===== src/rtl/td4_seq.sv =====
// TD4 control unit: owns pc and carry flag, fetches from a registered ROM and
// sequences the datapath as IDLE -> FETCH -> DECODE -> EXEC, stopping on a self-jump.
module td4_seq #(
    parameter logic [3:0] RESET_PC         = 4'h0,
    parameter bit         HALT_ON_SELF_JMP = 1'b1
) (
    input  logic       clk,
    input  logic       n_rst,
    input  logic       run,
    input  logic       step,
    output logic [3:0] rom_addr,
    input  logic [7:0] rom_data,
    input  logic       alu_carry,
    output logic       ld_a,
    output logic       ld_b,
    output logic       ld_out,
    output logic [1:0] src_sel,
    output logic [3:0] imm,
    output logic [3:0] pc,
    output logic       cflag,
    output logic       busy,
    output logic       halted
);

    localparam int unsigned PC_W  = 4;
    localparam int unsigned INS_W = 8;
    localparam int unsigned SRC_W = 2;

    localparam logic [3:0] OP_ADD_A  = 4'b0000;
    localparam logic [3:0] OP_MOV_AB = 4'b0001;
    localparam logic [3:0] OP_IN_A   = 4'b0010;
    localparam logic [3:0] OP_MOV_AI = 4'b0011;
    localparam logic [3:0] OP_MOV_BA = 4'b0100;
    localparam logic [3:0] OP_ADD_B  = 4'b0101;
    localparam logic [3:0] OP_IN_B   = 4'b0110;
    localparam logic [3:0] OP_MOV_BI = 4'b0111;
    localparam logic [3:0] OP_OUT_B  = 4'b1001;
    localparam logic [3:0] OP_OUT_I  = 4'b1011;
    localparam logic [3:0] OP_JNC    = 4'b1110;
    localparam logic [3:0] OP_JMP    = 4'b1111;

    localparam logic [SRC_W-1:0] SRC_A    = 2'b00;
    localparam logic [SRC_W-1:0] SRC_B    = 2'b01;
    localparam logic [SRC_W-1:0] SRC_SW   = 2'b10;
    localparam logic [SRC_W-1:0] SRC_ZERO = 2'b11;

    typedef enum logic [2:0] {
        S_IDLE   = 3'd0,
        S_FETCH  = 3'd1,
        S_DECODE = 3'd2,
        S_EXEC   = 3'd3,
        S_HALT   = 3'd4
    } state_e;

    state_e             state_q, state_d;
    logic [PC_W-1:0]    pc_q, pc_d;
    logic               cflag_q, cflag_d;
    logic [INS_W-1:0]   ir_q, ir_d;
    logic               step_q;
    logic               ld_a_q, ld_a_d;
    logic               ld_b_q, ld_b_d;
    logic               ld_out_q, ld_out_d;
    logic [SRC_W-1:0]   src_q, src_d;
    logic [PC_W-1:0]    imm_q, imm_d;
    logic               busy_q, busy_d;
    logic               halted_q, halted_d;

    logic               step_rise_c;
    logic [PC_W-1:0]    pc_inc_c;
    logic [3:0]         op_c;
    logic [PC_W-1:0]    im_c;
    logic               halt_c;

    assign step_rise_c = step && !step_q;
    assign pc_inc_c    = PC_W'(pc_q + 4'd1);
    assign op_c        = ir_q[7:4];
    assign im_c        = ir_q[3:0];
    assign halt_c      = HALT_ON_SELF_JMP && (op_c == OP_JMP) && (im_c == pc_q);

    // Next state, pc/flag update and the control word registered for EXEC.
    always_comb begin
        state_d  = state_q;
        pc_d     = pc_q;
        cflag_d  = cflag_q;
        ir_d     = ir_q;
        ld_a_d   = 1'b0;
        ld_b_d   = 1'b0;
        ld_out_d = 1'b0;
        src_d    = SRC_A;
        imm_d    = '0;

        case (state_q)
            S_IDLE: begin
                if (run || step_rise_c) state_d = S_FETCH;
            end
            S_FETCH: state_d = S_DECODE;
            S_DECODE: begin
                ir_d = rom_data;
                case (rom_data[7:4])
                    OP_ADD_A:  begin ld_a_d   = 1'b1; src_d = SRC_A;    imm_d = rom_data[3:0]; end
                    OP_ADD_B:  begin ld_b_d   = 1'b1; src_d = SRC_B;    imm_d = rom_data[3:0]; end
                    OP_MOV_AI: begin ld_a_d   = 1'b1; src_d = SRC_ZERO; imm_d = rom_data[3:0]; end
                    OP_MOV_BI: begin ld_b_d   = 1'b1; src_d = SRC_ZERO; imm_d = rom_data[3:0]; end
                    OP_MOV_AB: begin ld_a_d   = 1'b1; src_d = SRC_B;    end
                    OP_MOV_BA: begin ld_b_d   = 1'b1; src_d = SRC_A;    end
                    OP_IN_A:   begin ld_a_d   = 1'b1; src_d = SRC_SW;   end
                    OP_IN_B:   begin ld_b_d   = 1'b1; src_d = SRC_SW;   end
                    OP_OUT_B:  begin ld_out_d = 1'b1; src_d = SRC_B;    end
                    OP_OUT_I:  begin ld_out_d = 1'b1; src_d = SRC_ZERO; imm_d = rom_data[3:0]; end
                    default: ;
                endcase
                state_d = S_EXEC;
            end
            S_EXEC: begin
                pc_d    = pc_inc_c;
                cflag_d = alu_carry;
                if (op_c == OP_JMP) begin
                    pc_d    = im_c;
                    cflag_d = 1'b0;
                end else if (op_c == OP_JNC) begin
                    pc_d    = cflag_q ? pc_inc_c : im_c;
                    cflag_d = 1'b0;
                end
                if (halt_c)   state_d = S_HALT;
                else if (run) state_d = S_FETCH;
                else          state_d = S_IDLE;
            end
            S_HALT:  state_d = S_HALT;
            default: state_d = S_IDLE;
        endcase

        busy_d   = (state_d == S_FETCH) || (state_d == S_DECODE) || (state_d == S_EXEC);
        halted_d = (state_d == S_HALT);
    end

    always_ff @(posedge clk) begin
        if (!n_rst) begin
            state_q  <= S_IDLE;
            pc_q     <= RESET_PC;
            cflag_q  <= 1'b0;
            ir_q     <= '0;
            step_q   <= 1'b0;
            ld_a_q   <= 1'b0;
            ld_b_q   <= 1'b0;
            ld_out_q <= 1'b0;
            src_q    <= SRC_A;
            imm_q    <= '0;
            busy_q   <= 1'b0;
            halted_q <= 1'b0;
        end else begin
            state_q  <= state_d;
            pc_q     <= pc_d;
            cflag_q  <= cflag_d;
            ir_q     <= ir_d;
            step_q   <= step;
            ld_a_q   <= ld_a_d;
            ld_b_q   <= ld_b_d;
            ld_out_q <= ld_out_d;
            src_q    <= src_d;
            imm_q    <= imm_d;
            busy_q   <= busy_d;
            halted_q <= halted_d;
        end
    end

    assign rom_addr = pc_q;
    assign pc       = pc_q;
    assign cflag    = cflag_q;
    assign ld_a     = ld_a_q;
    assign ld_b     = ld_b_q;
    assign ld_out   = ld_out_q;
    assign src_sel  = src_q;
    assign imm      = imm_q;
    assign busy     = busy_q;
    assign halted   = halted_q;

endmodule


===== config.mk =====
export PLATFORM = asap7
export DESIGN_NAME = td4_seq
export DESIGN_NICKNAME = d
export VERILOG_FILES = /design/src/rtl/td4_seq.sv
export SDC_FILE = /design/constraint.sdc
export NUM_CORES = 1
export LEC_CHECK = 0
export ABC_CLOCK_PERIOD_IN_PS = 230
export BUFFER_PORTS_ARGS = -buffer_cell BUFx4_ASAP7_75t_R
export CAP_MARGIN = 20
export CORE_MARGIN = 1
export CORE_UTILIZATION = 40
export CORNER = TC
export CTS_BUF_LIST = BUFx4_ASAP7_75t_R
export CTS_CLUSTER_SIZE = 14
export DETAILED_ROUTE_END_ITERATION = 8
export GPL_ROUTABILITY_DRIVEN = 0
export PLACE_DENSITY = 0.6
export SLEW_MARGIN = 20
export SYNTH_ARGS = -nofsm -noshare
export SYNTH_HDL_FRONTEND = slang
export SYNTH_SLANG_ARGS = --single-unit

===== constraint.sdc =====
# times in ps, capacitances in fF
create_clock -name clk -period 230 [get_ports clk]
set_input_delay 46 -clock clk [delete_from_list [all_inputs] [get_ports clk]]
set_output_delay 46 -clock clk [all_outputs]
set_load 2 [all_outputs]

Word level (Yosys, flattened, before mapping)

Cells that the tools add are included.

Flip-flop bits (word level): 28
Bits of input ports: 13
Logic and storage cells: 63
Output and inout bits: 20

Reduce and logical (&&, ||, !) cells: 17
Add/subtract/negate cells: 1
Muxes and demuxes: 13
Eq/ne operators: 20

Operators with widths:

| operator                                                         | count |
|---|---|
| 4-bit by 3-bit == test with 1-bit output (second input constant) | 4 |
| 4-bit == test (second input constant)                            | 4 |
| 3-bit one-hot mux with 5 select lines                            | 1 |
| 3-bit by 2-bit == test with 1-bit output (second input constant) | 4 |
| 4-bit two-way mux                                                | 3 |
| 4-bit by 2-bit == test with 1-bit output (second input constant) | 2 |
| 4-bit OR reduction                                               | 2 |
| 3-bit by 1-bit == test with 1-bit output (second input constant) | 2 |
| 3-bit == test (second input constant)                            | 2 |
| 1-bit two-way mux                                                | 6 |
| 3-bit two-way mux                                                | 2 |
| 2-bit one-hot mux with 3 select lines                            | 1 |
| 3-bit OR reduction                                               | 2 |
| 5-bit OR reduction                                               | 1 |
| 4-bit by 1-bit adder with 4-bit output (second input constant)   | 1 |
| 4-bit by 1-bit == test with 1-bit output (second input constant) | 1 |
| 4-bit == test                                                    | 1 |
| 4-bit logical NOT                                                | 1 |
| 2-bit OR reduction                                               | 2 |
| 3-bit logical NOT                                                | 1 |
| 1-bit logical OR                                                 | 3 |
| 3-bit AND reduction                                              | 1 |
| 1-bit logical AND                                                | 2 |
| 2-bit AND reduction                                              | 1 |
| 1-bit logical NOT                                                | 1 |

Longest topological paths before layout

Gate-level depths: netlist (run 1).

Word-level depth: 8
Depth in mapped cells: 5
Gate-level depth less buffers: 4

Least setup slack after synthesis (run 1)

OpenSTA, ideal clock, no wires.

Path type: register to register
From: reg pc_q[1] (netlist: pc[1])
To: reg state_q[2]
Path slack: 25.6 ps
Period minus slack after synthesis: 204.4 ps
Stages on the path, launching flop included: 5
Path buffers: 0
Required time: 208.7 ps
Data arrival time: 183.1 ps
Cells stage by stage: DFFHQNx1 -> XOR2x2 -> OR4x1 -> OR3x1 -> AOI21x1

Cells in the longest elaborated chain, start to end: 4

Ends and longest elaborated chain:

| what                                  | RTL line | text |
|---|---|---|
| start: declaration                    | 56       | `logic [PC_W-1:0] pc_q, pc_d;` |
| start signal: assignment              | 152      | `pc_q <= pc_d;` |
| 4-bit == test                         | 78       | `assign halt_c = HALT_ON_SELF_JMP && (op_c == OP_JMP) && (im_c == pc_q);` |
| 1-bit logical AND                     | 78       |  |
| 3-bit two-way mux                     | 124      | `if (halt_c) state_d = S_HALT;` |
| 3-bit one-hot mux with 5 select lines | 92       | `case (state_q)` |
| end signal: assignment                | 151      | `state_q <= state_d;` |
| end: declaration                      | 55       | `state_e state_q, state_d;` |

Every way passes these cells.
A chain may end at the register's enable or synchronous reset.

Worst setup path in the final report (run 1)

From: reg pc_q[2] (netlist: pc[2])
To: out rom_addr[2]

RTL lines:

| what             | RTL line | text |
|---|---|---|
| end: declaration | 11       | `output logic [3:0] rom_addr,` |

No word-level cell between the ends.

==> impl_metrics.csv, run 1 <==
group,metric,value,unit
yosys,yosysSeqAreaShare,0.442,
finish,final_nets,189,
yosys,synthesis.instances,136,
job,maxCapViolations,0,
yosys,async_flop_share,0,
timing,hold_viol,0,
worst_setup_path,critPathKind,"flip-flop to output port",
worst_setup_path,start_kind,"flip-flop",
run_status,run_status,"completed",
timing,skew,3.21,ps
worst_setup_path,reg2reg_depth,4,
global_route,grt_pass1_vias,1292,
timing,rsz0062_at_grt,"no",
clock_tree,post_cts_resized,0,
timing,worst_slack,8.02,ps
clock_tree,h-tree-depth,1,
clock_tree,clock_latency,54,ps
place,dp_hpwl,265,um
clock_tree,cts-root-buf,"BUFx4",
route,drtPass1Iterations,2,
finish,layout-drive-gt1-share,0.457,
worst_setup_path,cp_data_arrival_time,176,ps
finish,fillers,232,
worst_setup_path,cp.required,184,ps
pwr,vdd_ir_drop_max,2.54,mV
route,vias_per_cell,5.74,
worst_setup_path,reg2reg_to,"pc[1]",
timing,fin_crit_sh,0.965,
clock_tree,cts_tree,"built",
timing,worst_pin_slew,52.4,ps
yosys,synth-seq-cells,27,
floorplan,boundaryPins,33,
yosys,ys_types,27,
pwr,p_sw_frac,0.241,
worst_setup_path,setup.worst_path.end,"rom_addr[2]",
place,place.port_buffers,32,
yosys,syn-cell-area,17.8,um^2
floorplan,die-area,75.3,um^2
global_route,grt_usage,0.0559,
floorplan,fp.dieW,8.68,um
global_route,grt_first_pass_wirelength,547,um
clock_tree,clock_path_buffers,2,
pwr,leakage,23.5,nW
yosys,yosysWarningCount,1,
pwr,clkPwrFrac,0.262,
finish,regArea,7.87,um^2
yosys,synth_area_per_cell,0.131,um^2
route,finalWirelength,331,um
route,wire_per_inst,1.48,um
finish,area_delta_synth_final,30.3,%
timing,setup_viol,0,
pwr,pwr-share-comb,0.171,
floorplan,initial_core_util,0.414,
route,antenna_left,0,
pwr,intPower,0.206,mW
clock_tree,cts.sinks,27,
worst_setup_path,crit_fanout,5,
timing,fin_tns_setup,0,ps
global_route,grt_overflow,0,
pwr,power.density,11700,mW/mm^2
route,drcViolationCount,0,
route,first_iter_violations,9,
floorplan,coreArea,43.0,um^2
timing,finalCriticalPeriod,222,ps
finish,num_antenna_cells,0,
global_route,grt_max_degree,18,
timing,relSlewSlack,0.836,
worst_setup_path,rrSetupSlack,21,ps
min_path,holdCritStartpoint,"rom_data[5]",
pwr,seqPwrFrac,0.568,
clock_tree,clk_pin_slew_worst_paths,27,ps
clock_tree,cts_buffers,3,
worst_setup_path,crit_start,"pc[2]",
worst_setup_path,reg2reg_from,"state_q[1]",
min_path,min_path_type,"input port to flip-flop",
finish,multiInputGateArea,8.12,um^2
timing,maxSlewViolCount,0,
route,vias,1279,
yosys,synth_ff_type,"DFFHQNx1",
floorplan,die_h,8.68,um
floorplan,rows,24,
yosys,syn_nets,149,
place,dp_slack,22.1,ps
worst_setup_path,critPathCaptureType,"output port",
timing,clock.fmax,4510,MHz
pwr,p_total,0.271,mW
pwr,power_switching,0.0654,mW
layout make-up:
cell class                 count  share of cell area
timing repair buffer          42               0.178
clock buffer                   4              0.0176
sequential                    27               0.339
tap                           48              0.0602
multi-input combinational     73               0.349
inverter                      29              0.0558
placed cells by master, fill, tap and decap left out, types with 2 or more instances in the layout:
cell type  count
NOR3x1         2
AO22x1         8
AOI21x1        3
AND2x2         9
DFFHQNx1      27
XOR2x2         3
XNOR2x2        2
AO21x1         7
BUFx3         10
BUFx4         36
INVx2          2
AO32x1         2
OA211x2       10
OA21x2         5
OR3x1          6
INVx1         27
AND3x1         6
cell families (layout without fill, tap and decap cells):
logic type      count (synthesis)  after routing  share of synthesized area
simple gates                   28             28                      0.148
compound gates                 40             40                      0.262
buf+inv                        36             75                      0.103
flops                          27             27                      0.442
xor+xnor                        5              5                     0.0450
power by group through the flow:
stage	Combinational (mW)	Clock (mW)	Sequential (mW)
after floorplan	0.0316	0	0.159
after global placement	0.0441	0	0.160
after detailed placement	0.0444	0	0.160
after CTS	0.0451	0.0731	0.154
after global routing	0.0487	0.0752	0.154
final	0.0463	0.0710	0.154
critical path: stages (launching register included):
cell	delay [ps]
DFFHQNx1	58
BUFx3	25
INVx1	11
BUFx4	28
cells in the mapped netlist, types with 2 or more instances:
master,count,area (um^2)
NOR3x1,2,0.321
AO32x1,2,0.233
INVx1,27,1.18
OA21x2,5,0.510
INVx2,2,0.117
OR3x1,6,0.525
XOR2x2,3,0.481
AND3x1,6,0.525
AO22x1,8,1.05
XNOR2x2,2,0.321
BUFx2,5,0.365
DFFHQNx1,27,7.87
AND2x2,9,0.787
AOI21x1,3,0.350
AO21x1,7,0.612
OA211x2,10,1.17
BUFx3,2,0.175
sequential cells by signal, summed over array words and instances (netlist names), 2 cells and up:
name     count
pc           4
ir_q         8
state_q      3
imm          4
src_sel      2
layer usage:
metal	global-route usage	vias up	wire (um)
M5	0.0255	0	15
M7	0	-	0
M3	0.109	52	152
M1	-	534	-
M4	0.0232	17	23
M6	0	0	0
M2	0.115	676	139
what timing repair did:
item | CTS | global route
pin swaps | 0 | 0
setup buffers | 2 | 5
endpoints found under the setup margin | 4 | 6
hold buffers | 0 | 0
worst min-delay path by stage:
stage	endpoint	slack, ps	cells after the start
after floorplan	ld_b	48	1
after global placement	state_q[1]	70	1
after detailed placement	state_q[1]	70	1
after CTS	src_sel[1]	14	2
after global routing	src_sel[1]	15	2
final	src_sel[1]	15	2
through the flow:
stage	util	instance area, um^2	hold slack (ps)	std cells
floorplan	-	17.8	47.9	136
global placement	0.516	22.2	70.4	212
detailed placement	0.516	22.2	70.3	212
CTS	0.530	22.8	14.2	218
global route	0.540	23.2	14.7	223
finish	0.540	23.2	14.5	223
No activity file was read; power rests on OpenSTA's default activity.
==> run 2, diff against run 1 <==
==> constraint.sdc (replaced) <==
# times in ps, capacitances in fF
create_clock -name clk -period 230 [get_ports clk]
set_input_delay 23 -clock clk [delete_from_list [all_inputs] [get_ports clk]]
set_output_delay 23 -clock clk [all_outputs]
set_load 2 [all_outputs]
==> run 2 against run 1 <==
Net effect: global-route usage about the same; worst setup slack improved by 4.5 ps; critical path depth increased by 1; first-iteration DRC count increased by 22%.
==> impl_metrics.csv, run 2 (synthesis results as in run 1) <==
group,metric,value,unit
run_status,run_status,"completed",
timing,rsz0062_at_grt,"no",
route,antenna_left,0,
worst_setup_path,cp_slowest_cell,"DFFHQNx1",
finish,area_delta_synth_final,31.4,%
global_route,grt_overflow,0,
clock_tree,clk_pin_slew_worst_paths,27,ps
timing,setup_viol,0,
finish,final_cell_count_no_fill,227,
global_route,grt_max_degree,18,
worst_setup_path,path_buf_inv,1,
worst_setup_path,cp_data_arrival_time,262,ps
worst_setup_path,critPathKind,"flip-flop to flip-flop",
route,finalWirelength,326,um
finish,largest_reg_flops,8,
floorplan,initial_core_util,0.414,
clock_tree,clock_latency,54,ps
timing,fin_crit_sh,0.946,
min_path,hold_depth,3,
clock_tree,postCtsSetupBuffers,0,
clock_tree,h-tree-depth,1,
route,vias_per_cell,5.64,
timing,relSlewSlack,0.836,
timing,holdWs,8.23,ps
floorplan,boundaryPins,33,
finish,final_common_cell,"BUFx4",
worst_setup_path,crit_cells,4,
worst_setup_path,cp.required,274,ps
finish,fin_area,23.4,um^2
timing,worst_slack,12.5,ps
finish,fin_util,0.544,
floorplan,die_h,8.68,um
worst_setup_path,crit_path_max_incr_delay,72,ps
worst_setup_path,reg2reg_depth,4,
global_route,grt_first_pass_wirelength,551,um
timing,clock.fmax,4600,MHz
route,wire_per_inst,1.44,um
floorplan,fp.dieW,8.68,um
finish,fillers,227,
timing,maxSlewViolCount,0,
timing,fin_tns_setup,0,ps
place,dp_slack,22.1,ps
finish,layout-drive-gt1-share,0.469,
floorplan,die-area,75.3,um^2
route,drcViolationCount,0,
clock_tree,cts.sinks,27,
job,maxCapViolations,0,
pwr,leakage,23.0,nW
clock_tree,clock_path_buffers,2,
finish,regMostFlops,"ir_q",
finish,num_antenna_cells,0,
route,drtPass1Iterations,4,
floorplan,coreArea,43.0,um^2
worst_setup_path,critPathTopFamily,"simple AND/OR/NAND/NOR gates",
place,placed_cells,212,
place,dpl_cell_area,22.2,um^2
worst_setup_path,crit_fanout,17,
worst_setup_path,path_cells,"AND2x2 > AND3x2 > AND4x1 > BUFx2",
clock_tree,cts_tree,"built",
place,dp_hpwl,265,um
place,place.port_buffers,32,
route,first_iter_violations,11,
floorplan,rows,24,
timing,worst_pin_slew,52.5,ps
clock_tree,cts_buffers,3,
timing,skew,3.17,ps
pwr,p_total,0.272,mW
min_path,min_path_type,"input port to flip-flop",
global_route,grt_pass1_vias,1319,
worst_setup_path,critPathCaptureType,"flip-flop",
finish,final_cell_mix,"BUFx4, INVx1, DFFHQNx1",
finish,final_nets,193,
timing,hold_viol,0,
pwr,vdd_ir_drop_max,2.53,mV
clock_tree,cts-root-buf,"BUFx4",
pwr,power.density,11600,mW/mm^2
timing,finalCriticalPeriod,217,ps
worst_setup_path,start_kind,"flip-flop",
global_route,grt_usage,0.0563,
route,vias,1281,
[run 2: cell types whose count changed in the layout (fill, tap and decap cells not counted)]
| cell | change |
|---|---|
| BUFx2 | +11 |
| BUFx3 | -7 |
[run 2: layout make-up]
class / instances / area (um^2) / share of cell area
inverter: 29 / 1.30 / 0.0554
clock buffer: 4 / 0.408 / 0.0174
tap: 48 / 1.40 / 0.0597
multi-input combinational: 73 / 8.12 / 0.347
sequential: 27 / 7.87 / 0.336
timing repair buffer: 46 / 4.33 / 0.185
[run 2: worst register-to-register path, delay by kind of cell, from the launching register on]
| kind | cells | stage delay, ps |
|---|---|---|
| AND/OR/NAND/NOR | 3 | 117 |
| flip-flops | 1 | 72 |
| buffers and inverters | 1 | 18 |
[run 2: per-layer routing]
layer	GRT usage	wire length (um)	vias to the layer above
M7	0	0	-
M6	0	0	0
M5	0.0255	15	0
M4	0.0249	26	17
M3	0.111	149	57
M2	0.114	134	665
M1	-	-	542
[run 2: final timing paths]
check        slack, ps          to        start
min                  8  src_sel[1]  rom_data[5]
max                 13      ld_out   state_q[2]
max reg2reg         13      ld_out   state_q[2]
min reg2reg         71  state_q[1]   state_q[2]
[run 2: repair_timing]
action                                 in CTS  in global routing
endpoints found under the hold margin      16                  0
hold buffers                               11                  0
resized for setup                           0                  0
[run 2: power by group]
part           leakage, nW  internal, mW  switching, mW
sequential            5.97         0.149        0.00525
combinational         16.5        0.0262         0.0209
clock                0.477        0.0315         0.0395
total                 23.0         0.206         0.0656
==> run 3, diff against run 2 <==
--- a/config.mk
+++ b/config.mk
@@ -15,7 +15,7 @@
 export CTS_CLUSTER_SIZE = 14
 export DETAILED_ROUTE_END_ITERATION = 8
 export GPL_ROUTABILITY_DRIVEN = 0
-export PLACE_DENSITY = 0.6
+export PLACE_DENSITY = 0.64
 export SLEW_MARGIN = 20
 export SYNTH_ARGS = -nofsm -noshare
 export SYNTH_HDL_FRONTEND = slang
==> run 3 against run 2 <==
Net effect: maximum frequency increased by 0.73%; via count decreased by 1.9%; critical path depth unchanged; sequential cell count unchanged; critical endpoint unchanged; non-clock buffer count unchanged; largest power group unchanged; critical path type unchanged; utilization unchanged; first-iteration DRC count increased by 130%; register-to-register slack improved by 2 ps; cell count unchanged; clock-buffer cell count decreased by 1.
==> impl_metrics.csv, run 3 (synthesis results as in run 1) <==
group,metric,value,unit
clock_tree,clock_path_buffers,2,
timing,maxSlewViolCount,0,
worst_setup_path,cp_slowest_cell,"DFFHQNx1",
worst_setup_path,crit_path_max_incr_delay,73,ps
route,vias_per_cell,5.54,
timing,skew,3.51,ps
floorplan,boundaryPins,33,
clock_tree,postCtsSetupBuffers,0,
timing,finalCriticalPeriod,216,ps
worst_setup_path,crit_fanout,17,
floorplan,coreArea,43.0,um^2
floorplan,die-area,75.3,um^2
floorplan,initial_core_util,0.414,
route,drtPass1Iterations,3,
route,wire_per_inst,1.40,um
timing,setup_viol,0,
clock_tree,cts-root-buf,"BUFx4",
pwr,leakage,22.9,nW
worst_setup_path,start_kind,"flip-flop",
timing,fin_tns_setup,0,ps
worst_setup_path,cp.required,277,ps
worst_setup_path,critPathTopFamily,"simple AND/OR/NAND/NOR gates",
job,maxCapViolations,0,
timing,fin_crit_sh,0.939,
route,antenna_left,0,
finish,final_cell_mix,"BUFx4, INVx1, DFFHQNx1",
worst_setup_path,critPathCaptureType,"flip-flop",
global_route,grt_usage,0.0556,
floorplan,die_h,8.68,um
global_route,grt_first_pass_wirelength,547,um
clock_tree,ctsHoldBuffers,12,
finish,fillers,229,
route,finalWirelength,318,um
timing,worst_pin_slew,57.7,ps
run_status,run_status,"completed",
timing,hold_viol,0,
global_route,grt_max_degree,18,
place,dp_hpwl,258,um
min_path,min_path_type,"input port to flip-flop",
timing,rsz0062_at_grt,"no",
finish,final_common_cell,"BUFx4",
worst_setup_path,critPathKind,"flip-flop to flip-flop",
pwr,p_total,0.275,mW
route,wl_m3,156,um
finish,num_antenna_cells,0,
clock_tree,clk_pin_slew_worst_paths,31,ps
clock_tree,post_cts_resized,0,
timing,relSlewSlack,0.820,
worst_setup_path,path_buf_inv,1,
timing,clock.fmax,4630,MHz
floorplan,fp.dieW,8.68,um
finish,largest_reg_flops,8,
timing,worst_slack,14.1,ps
route,vias,1257,
finish,area_delta_synth_final,31.4,%
pwr,vdd_ir_drop_max,2.72,mV
route,dr_wl_m4,26,um
place,dp_slack,16.5,ps
finish,layout-drive-gt1-share,0.469,
clock_tree,cts.sinks,27,
finish,final_nets,193,
global_route,grt_overflow,0,
route,first_iter_violations,25,
worst_setup_path,path_cells,"AND2x2 > AND3x2 > AND4x1 > BUFx2",
finish,regArea,7.87,um^2
route,wl_m2,123,um
clock_tree,cts_tree,"built",
clock_tree,cts_buffers,3,
worst_setup_path,cp_data_arrival_time,263,ps
place,place.port_buffers,32,
finish,regMostFlops,"ir_q",
clock_tree,h-tree-depth,1,
global_route,grt_pass1_vias,1226,
clock_tree,clock_latency,56,ps
finish,multiInputGateArea,8.12,um^2
floorplan,rows,24,
route,drcViolationCount,0,
pwr,power.density,11700,mW/mm^2
## run 3: changes by cell type in the layout (fill, tap and decap cells not counted)
cell | before | now
INVx6 | 0 | 1
BUFx3 | 3 | 2
BUFx4 | 36 | 35
BUFx2 | 11 | 12
## run 3: metal layers
metal,GRT usage,part of all wire,up-vias
M7,0,0,-
M6,0,0,0
M5,0.0198,0.038,0
M4,0.0254,0.082,15
M3,0.109,0.49,66
M2,0.117,0.39,634
M1,-,-,542
## run 3: power breakdown
part           total (mW)  leakage [nW]  internal [mW]  switching (mW)
combinational      0.0472          16.4         0.0263          0.0208
sequential          0.154          5.97          0.149         0.00510
clock              0.0741         0.512         0.0271          0.0470
total               0.275          22.9          0.202          0.0729
## run 3: worst paths after layout
kind / from / end / slack (ps) / depth (start not counted)
setup reg to reg: state_q[2] / ld_out / 14 / 4
hold / removal: rom_data[5] / src_sel[1] / 4 / 3
setup / recovery: state_q[2] / ld_out / 14 / 4
hold reg to reg: state_q[2] / state_q[1] / 69 / 1
## run 3: final cells by class
type / instances / share of cell area
multi-input combinational: 73 / 0.347
sequential: 27 / 0.336
timing repair buffer: 46 / 0.184
tap: 48 / 0.0597
inverter: 29 / 0.0554
clock buffer: 3 / 0.0131
clock inverter: 1 / 0.00498
## run 3: tightest hold or removal path: cells and delay by family
family	cells	cell delay [ps]
buf+inv	2	40
simple gates	1	16
## run 3: metrics by stage
stage	utilization	hold slack [ps]	instance area, um^2	cells
2_1_floorplan	-	24.9	17.8	136
3_3_place_gp	0.514	52.9	22.1	211
3_5_place_dp	0.514	52.5	22.1	211
4_1_cts	0.544	3.94	23.4	227
5_1_grt	0.544	3.81	23.4	227
6_report	0.544	3.99	23.4	227
